[src/rtl/fifo_pkg.sv]
// Shared FIFO definitions: default geometry and small bit-vector helpers.
// Latency: n/a (package only).
// Backpressure: n/a (package only).
package fifo_pkg;

  // Default geometry shared with the FIFO top.
  localparam int FIFO_ADDR_W = 3;
  localparam int FIFO_DEPTH  = 8;

  // Reflected binary-to-Gray conversion; callers cast down to their width.
  function automatic logic [31:0] bin2gray(input logic [31:0] b);
    return b ^ (b >> 1);
  endfunction

  // True when the vector is all zero or has exactly one bit set.
  function automatic logic is_onehot0(input logic [63:0] v);
    return (v & (v - 64'd1)) == 64'd0;
  endfunction

endpackage

[src/rtl/onehot_dec.sv]
// Pointer-to-row decoder: drives a one-hot enable from an address, or zero when disabled.
// Latency: purely combinational, zero cycles.
// Backpressure: none; addresses at or beyond DEPTH decode to all zero.
module onehot_dec #(
  parameter int ADDR_W = 3,
  parameter int DEPTH  = 8
) (
  input  logic [ADDR_W-1:0] addr,
  input  logic              en,
  output logic [DEPTH-1:0]  onehot
);

  // One comparator per row; rows beyond the reachable range never match.
  for (genvar i = 0; i < DEPTH; i++) begin : g_row
    assign onehot[i] = en && (addr == ADDR_W'(i));
  end

endmodule

[src/rtl/fifo_wr_sel.sv]
// Wrapping FIFO pointer with registered one-hot row select, lap bit and load-range error.
// Latency: one clock from load/advance/en to ptr, wrap, sel, load_err (and ptr_gray).
// Backpressure: none; load beats advance, out-of-range loads are rejected with a pulse.
// Optional macro FIFO_WR_SEL_GRAY_EN adds the registered Gray lap-extended pointer ptr_gray.
module fifo_wr_sel
  import fifo_pkg::*;
#(
  parameter int ADDR_W = FIFO_ADDR_W,
  parameter int DEPTH  = FIFO_DEPTH
) (
  input  logic              clk,
  input  logic              rst_n,
  input  logic              en,
  input  logic              advance,
  input  logic              load,
  input  logic [ADDR_W-1:0] load_addr,
  output logic [DEPTH-1:0]  sel,
  output logic [ADDR_W-1:0] ptr,
  output logic              wrap,
  output logic              load_err
`ifdef FIFO_WR_SEL_GRAY_EN
  ,
  output logic [ADDR_W:0]   ptr_gray
`endif
);

  localparam logic [ADDR_W:0]   DEPTH_EXT = (ADDR_W+1)'(DEPTH);
  localparam logic [ADDR_W-1:0] LAST_PTR  = ADDR_W'(DEPTH - 1);

  // Geometry sanity: the decoder needs every row addressable.
  if (DEPTH < 2 || DEPTH > (1 << ADDR_W)) begin : g_bad_depth
    $error("fifo_wr_sel: DEPTH must be in 2..2**ADDR_W");
  end

  logic [ADDR_W-1:0] ptr_q, ptr_d;
  logic              wrap_q, wrap_d;
  logic              en_q, en_d;
  logic              load_err_q, load_err_d;

  // Next-state: load wins over advance; a rejected load freezes the pointer for the cycle.
  always_comb begin
    ptr_d      = ptr_q;
    wrap_d     = wrap_q;
    en_d       = en;
    load_err_d = 1'b0;
    if (load) begin
      if ({1'b0, load_addr} < DEPTH_EXT) begin
        ptr_d  = load_addr;
        wrap_d = 1'b0;
      end else begin
        load_err_d = 1'b1;
      end
    end else if (advance) begin
      if (ptr_q == LAST_PTR) begin
        ptr_d  = '0;
        wrap_d = ~wrap_q;
      end else begin
        ptr_d  = ptr_q + ADDR_W'(1);
      end
    end
  end

  // State registers, cleared asynchronously.
  always_ff @(posedge clk or negedge rst_n) begin
    if (!rst_n) begin
      ptr_q      <= '0;
      wrap_q     <= 1'b0;
      en_q       <= 1'b0;
      load_err_q <= 1'b0;
    end else begin
      ptr_q      <= ptr_d;
      wrap_q     <= wrap_d;
      en_q       <= en_d;
      load_err_q <= load_err_d;
    end
  end

  // Row select is decoded from registered state only, so no input reaches sel combinationally.
  onehot_dec #(
    .ADDR_W (ADDR_W),
    .DEPTH  (DEPTH)
  ) u_dec (
    .addr   (ptr_q),
    .en     (en_q),
    .onehot (sel)
  );

  assign ptr      = ptr_q;
  assign wrap     = wrap_q;
  assign load_err = load_err_q;

`ifdef FIFO_WR_SEL_GRAY_EN
  // Single-bit-change Gray steps only hold when the pointer uses the full binary range.
  if (DEPTH != (1 << ADDR_W)) begin : g_bad_gray
    $error("fifo_wr_sel: Gray pointer needs DEPTH == 2**ADDR_W");
  end

  logic [ADDR_W:0] gray_q, gray_d;

  // Gray code of the lap-extended pointer, computed from next state so it moves with ptr.
  always_comb begin
    gray_d = (ADDR_W+1)'(bin2gray(32'({wrap_d, ptr_d})));
  end

  // Gray register, cleared with the rest of the state.
  always_ff @(posedge clk or negedge rst_n) begin
    if (!rst_n) begin
      gray_q <= '0;
    end else begin
      gray_q <= gray_d;
    end
  end

  assign ptr_gray = gray_q;
`endif

endmodule

[config.mk]
export PLATFORM = asap7
export DESIGN_NAME = fifo_wr_sel
export DESIGN_NICKNAME = d
export VERILOG_FILES = /design/src/rtl/fifo_pkg.sv /design/src/rtl/onehot_dec.sv /design/src/rtl/fifo_wr_sel.sv
export SDC_FILE = /design/constraint.sdc
export NUM_CORES = 1
export LEC_CHECK = 0
export BUFFER_PORTS_ARGS = -buffer_cell BUFx4_ASAP7_75t_R
export CORE_AREA = 1.2 1.2 5.3 5.5
export CORNER = BC
export CTS_CLUSTER_DIAMETER = 30
export DETAILED_ROUTE_END_ITERATION = 10
export DIE_AREA = 0 0 6.5 6.7
export GPL_TIMING_DRIVEN = 1
export MAX_ROUTING_LAYER = M5
export PLACE_DENSITY_LB_ADDON = 0.2
export RECOVER_POWER = 50
export SKIP_LAST_GASP = 1
export SYNTH_ARGS = -nofsm -noshare
export SYNTH_HDL_FRONTEND = slang
export SYNTH_SLANG_ARGS = --single-unit
[constraint.sdc]
# times in ps, capacitances in fF
create_clock -name clk -period 250 [get_ports clk]
set_clock_uncertainty 15 [all_clocks]
set_input_delay 25 -clock clk [delete_from_list [all_inputs] [get_ports clk]]
set_output_delay 25 -clock clk [all_outputs]
set_load 1 [all_outputs]
==> impl_summary.log, run 1 <==
INFO  metric floorplan_die_height = 6.70 um
INFO  metric synth.area.top_cells = DFFASRHQNx1 32%, AND3x1 12%, AO31x2 8.0%, AND2x2 6.0%, AND5x2 5.0%
INFO  metric ctsHoldBuffers = 3
INFO  metric timing_max_transition_violations_final = 0
INFO  metric finalNetCount = 80
INFO  metric p_leak = 4.77 nW
INFO  metric min_path_type = primary input to register
INFO  metric numClockSinks = 5
INFO  metric post_cts_resize_count = 0
INFO  metric crit_arrival = 163 ps
INFO  metric rsz0062_at_grt = no
INFO  metric worst_path_class_setup = register to output port
INFO  metric synth_top_area_share = 32.3%
INFO  metric worstSetupEndpointType = output port
INFO  metric site_rows = 15
INFO  metric setup_viol_count_final = 0
INFO  metric dieArea = 43.6 um2
INFO  metric worst-slew-pin-transition = 88.4 ps
INFO  metric setup_tns = 0 ps
INFO  metric vdd_ir_drop_max = 3.68 mV
INFO  metric wl_per_cell = 1.20 um
INFO  metric die_w = 6.50 um
INFO  metric synthArstFlopShare = 100%
INFO  metric place_congestion = 0.486
INFO  metric power-per-cell-area = 11900 nW/um2
INFO  metric netlist_area = 5.86 um2
INFO  metric required = 210 ps
INFO  metric via_count = 466
INFO  metric synthesis.yosys.warnings = 1
INFO  metric drc = 0
INFO  metric clock_tree.buffer_depth = 2
INFO  metric synth_top_flop_cell = DFFASRHQNx1
INFO  metric dpl.hpwl = 102 um
INFO  metric cts-buffers-inserted = 3
INFO  metric post_synth_inst_count = 43
INFO  metric first_global_vias = 496
INFO  metric area_grow_syn2layout = 54.7%
INFO  metric grt_pass1_wl = 202 um
INFO  metric grt_max_degree = 10
INFO  metric startpoint_type = register
INFO  metric starting_density = 35.7%
INFO  metric max_cap_viol_count = 0
INFO  metric tritoncts = done
INFO  metric grt_use_total = 5.00%
INFO  metric global_route.overflow_total = 0
INFO  metric drtPass1Iterations = 2
INFO  metric port-buffer-count = 19
INFO  metric diodes = 0
INFO  metric ios = 21
INFO  metric register_area_share_after_synthesis = 32.3%
INFO  metric first_iter_violations = 7
INFO  metric layout-drive-gt1-share = 56.3%
INFO  metric clk_pin_slew = 9 ps
INFO  metric status = finished clean
INFO  metric worst_slack = 46.8 ps
INFO  metric timing.final.crit_share = 81.3%
INFO  metric clock_tree.root_cell = BUFx2
INFO  metric ys_seq_elements = 5
INFO  metric finalCriticalPeriod = 203 ps
INFO  metric place_worst_setup_slack = 75.9 ps
INFO  metric clock_insertion_delay_at_the_later_pin_of_the_skew_report = 26 ps
INFO  metric post_synth_cell_types = 21
INFO  metric hold_viol_final = 0
INFO  metric cts_setup_buffers = 0
INFO  metric cts_htree_levels = 1
INFO  metric timing.slew.headroom = 72.4%
INFO  metric mostFrequentLayoutCells = 19 x BUFx4, 8 x AND3x1, 8 x BUFx2
INFO  metric floorplan.core_area = 16.4 um2
INFO  metric synth_area_per_cell = 0.136 um2
INFO  metric largest_fanout_on_the_critical_path = 9
INFO  metric synth_top_cell_by_area = DFFASRHQNx1
INFO  metric detail_route.vias_per_cell = 4.61
INFO  metric wl = 121 um
INFO  metric max_clock_freq = 4920 MHz
INFO  metric drtAntennaViolNets = 0
INFO  metric layout_commonest_cell = BUFx4
## final cells by class
| type | count | area, um2 |
|---|---|---|
| Sequential cell | 5 | 1.90 |
| Clock buffer | 4 | 0.292 |
| Multi-Input combinational cell | 24 | 2.87 |
| Inverter | 9 | 0.642 |
| Timing Repair Buffer | 23 | 2.23 |
| Tie cell | 6 | 0.262 |
| Fill cell | 114 | 7.33 |
| Tap cell | 30 | 0.875 |
## per-layer routing
| layer | share of wire [%] | vias to the layer above | GRT usage, % | wire length [um] |
|---|---|---|---|---|
| M1 | - | 188 | - | - |
| M2 | 37 | 239 | 7.05 | 45 |
| M3 | 40 | 26 | 6.17 | 48 |
| M4 | 7.4 | 13 | 2.42 | 9 |
| M5 | 14 | 0 | 3.70 | 17 |
| M6 | 0 | 0 | - | 0 |
| M7 | 0 | - | - | 0 |
## cell families after synthesis
kind of cell           synth area share, %
AND/OR/NAND/NOR                       31.8
buffers and inverters                 17.2
XOR/XNOR                              2.74
other                                 1.49
AO/OA/AOI/OAI                         14.4
flip-flops                            32.3
## metrics by stage
step	util [%]	instance area [um2]	cells	power, mW	hold slack (ps)
4_1_cts	54.8	9.00	100	0.109	0.224
3_3_place_gp	51.7	8.49	93	0.0740	10.4
3_5_place_dp	51.7	8.49	93	0.0739	10.3
6_report	55.3	9.07	101	0.108	1.07
2_1_floorplan	-	6.04	47	0.0606	-6.90
5_1_grt	55.3	9.07	101	0.113	0.706
## registers in the layout, summed over array words and instances, names as in the netlist
register  count
wrap          1
en_q          1
ptr           3
## worst max-delay path, cell delays in order (launching register included)
cell         delay, ps
DFFASRHQNx1         77
NOR2x2              23
NAND2x1             11
INVx1                6
BUFx4               18
## report_power, final
part           internal, mW  switching, mW
Combinational        0.0238         0.0148
Sequential           0.0270        0.00920
Clock                0.0210         0.0126
Total                0.0717         0.0366
## final timing paths
| path | startpoint | to | slack, ps | cells after the start |
|---|---|---|---|---|
| worst min register to register | wrap | wrap | 45 | 3 |
| min in group asynchronous | rst_n | ptr[0] | 6 | 3 |
| worst max-delay path | ptr[0] | sel[7] | 47 | 4 |
| worst max register to register | ptr[0] | wrap | 90 | 3 |
| worst min-delay path | load | ptr[2] | 1 | 2 |
| max in group asynchronous | rst_n | ptr[1] | 203 | 3 |
## synth_stat cells (2+ instances only)
cell and instances:
DFFASRHQNx1 5, BUFx6f 2, INVx8 2, AND2x2 4, AO31x2 2, AO21x1 2
AND3x1 8, INVx1 5
Note: power is estimated with default switching activity, not from simulation.
==> run 2: changes to the inputs <==
ABC_AREA = 1   (was not set)
clock period = 190 ps   (was 250 ps; I/O delays follow)
==> run 2 against run 1 <==
  * Combinational power rose by 63%
  * Area after synthesis fell by 1.2%
  * Cell count rose by 6.9%
  * Critical path depth fell by 1
  * Hold slack got worse by 0.32 ps
  * Critical path type unchanged
==> impl_summary.log, run 2 <==
INFO  metric floorplan_die_height = 6.70 um
INFO  metric cts-buffers-inserted = 3
INFO  metric timing.final.crit_share = 96.2%
INFO  metric synth_top_cell_by_area = DFFASRHQNx1
INFO  metric routed-wl-m4 = 3 um
INFO  metric worst_path_class_setup = register to output port
INFO  metric largest_register_ff_count = 3
INFO  metric drc = 0
INFO  metric min_delay_path_depth = 3
INFO  metric largest_fanout_on_the_critical_path = 7
INFO  metric finalCriticalPeriod = 183 ps
INFO  metric ios = 21
INFO  metric vdd_ir_drop_max = 3.44 mV
INFO  metric dpl.hpwl = 92.9 um
INFO  metric crit_arrival = 149 ps
INFO  metric synth_top_flop_cell = DFFASRHQNx1
INFO  metric first_global_vias = 500
INFO  metric number_of_cells_on_the_worst_reg_to_reg_path = 3
INFO  metric floorplan.core_area = 16.4 um2
INFO  metric hold_viol_final = 0
INFO  metric clk_pin_slew = 9 ps
INFO  metric p_leak = 5.09 nW
INFO  metric worst-slew-pin-transition = 58.2 ps
INFO  metric grt_use_total = 4.91%
INFO  metric ys_seq_elements = 5
INFO  metric wl_m3 = 62 um
INFO  metric worst_slack = 7.27 ps
INFO  metric clock_tree.root_cell = BUFx2
INFO  metric tritoncts = done
INFO  metric port-buffer-count = 19
INFO  metric required = 156 ps
INFO  metric synthesis.yosys.warnings = 1
INFO  metric synth.area.top_cells = DFFASRHQNx1 33%, OAI21x1 8.1%, BUFx6f 7.6%, AND3x1 6.0%, AND4x1 5.3%
INFO  metric timing.slew.headroom = 81.8%
INFO  metric cts_htree_levels = 1
INFO  metric place_worst_setup_slack = 30.7 ps
INFO  metric post_synth_inst_count = 44
INFO  metric timing_max_transition_violations_final = 0
INFO  metric via_count = 473
INFO  metric drt-m2-wl = 40 um
INFO  metric detail_route.vias_per_cell = 4.38
INFO  metric max_cap_viol_count = 0
INFO  metric diodes = 0
INFO  metric dieArea = 43.6 um2
INFO  metric numClockSinks = 5
INFO  metric rsz0062_at_grt = no
INFO  metric place_congestion = 0.456
INFO  metric setup_viol_count_final = 0
INFO  metric wl = 117 um
INFO  metric starting_density = 35.3%
INFO  metric startpoint_type = register
INFO  metric status = finished clean
INFO  metric global_route.overflow_total = 0
INFO  metric synth_top_area_share = 32.7%
INFO  metric layout_commonest_cell = BUFx4
INFO  metric register_area_share_after_synthesis = 32.7%
INFO  metric clock_insertion_delay_at_the_later_pin_of_the_skew_report = 26 ps
INFO  metric max_clock_freq = 5470 MHz
INFO  metric finalNetCount = 87
INFO  metric grt_pass1_wl = 198 um
INFO  metric synthArstFlopShare = 100%
INFO  metric drtPass1Iterations = 2
INFO  metric drtAntennaViolNets = 0
INFO  metric area_grow_syn2layout = 62.5%
INFO  metric ys_top_cells_by_count = 5 x DFFASRHQNx1, 4 x AND3x1, 4 x OAI21x1
INFO  metric post_synth_cell_types = 22
INFO  metric finalCoreUtilization = 57.3%
INFO  metric power-per-cell-area = 15600 nW/um2
INFO  metric min_path_type = primary input to register
INFO  metric site_rows = 15
INFO  metric netlist_area = 5.79 um2
INFO  metric worstSetupEndpointType = output port
INFO  metric post_cts_resize_count = 0
INFO  metric wl_per_cell = 1.08 um
INFO  metric mostFrequentLayoutCells = 19 x BUFx4, 12 x BUFx2, 5 x DFFASRHQNx1, 5 x TIEHIx1
INFO  metric grt_max_degree = 9
INFO  metric die_w = 6.50 um
INFO  metric clock_tree.buffer_depth = 2
INFO  metric layout-drive-gt1-share = 56.4%
INFO  metric first_iter_violations = 18
INFO  metric yosys.cell_count.top_type = DFFASRHQNx1
INFO  metric synth_area_per_cell = 0.132 um2
INFO  metric setup_tns = 0 ps
-- run 2: changes by cell type after synthesis, moves of 3 or more --
cell	delta
OAI21x1	+4
AND3x1	-4
AND4x1	+3
AND2x2	-3
-- run 2: power by group --
part           switching (mW)  total, mW  leakage, nW  internal (mW)
clock network          0.0167     0.0442        0.174         0.0276
logic                  0.0272     0.0629         4.35         0.0357
registers             0.00520     0.0399        0.569         0.0347
total                  0.0491      0.147         5.09         0.0980
-- run 2: what timing repair did --
item,in CTS,in global routing
hold endpoints to repair,7,0
endpoints found under the setup margin,0,3
setup buffers,0,3
hold buffers,6,0
-- run 2: worst max-delay path, cell delays in order (launching register included) --
cell,delay (ps)
DFFASRHQNx1,62
NOR2x2,20
AND3x1,21
BUFx4,18
-- run 2: metal layers --
metal  share of wire [%]  GRT usage (%)
M2                    34           6.63
M3                    53           8.16
M4                   2.6          0.485
M5                   8.5           3.19
M6                     0              -
M7                     0              -
-- run 2: worst paths after layout --
check,slack [ps],endpoint,start
worst min-delay path,0.7,ptr[0],load
max in group asynchronous,137,ptr[1],rst_n
min in group asynchronous,11,en_q,rst_n
worst max-delay path,7,sel[3],ptr[0]
worst min register to register,40,wrap,wrap
worst max register to register,32,ptr[1],ptr[0]
-- run 2: layout make-up --
type	count	area [um2]
timing repair buffer	30	2.78
tie	6	0.262
fill	112	7.00
inverter	7	0.379
sequential	5	1.90
clock buffer	4	0.292
multi-input combinational	26	2.92
tap	30	0.875
-- run 2: cell families (layout without fill, tap and decap cells) --
logic type	Yosys count	in the layout	share of synthesized area, %
buf+inv	11	41	15.4
compound gates	7	7	13.9
xor+xnor	2	2	5.79
simple gates	17	17	30.7
flops	5	5	32.7
other cells	2	6	1.51
-- run 2: stage by stage --
stage          total power [mW]  area (um2)  hold WS, ps  cells
2_1_floorplan            0.0812        5.96        -12.9     48
3_3_place_gp             0.0971        8.44         3.84     95
3_5_place_dp             0.0972        8.44         3.72     95
4_1_cts                   0.143        9.17        0.552    105
5_1_grt                   0.153        9.40        0.515    108
6_report                  0.147        9.40        0.749    108
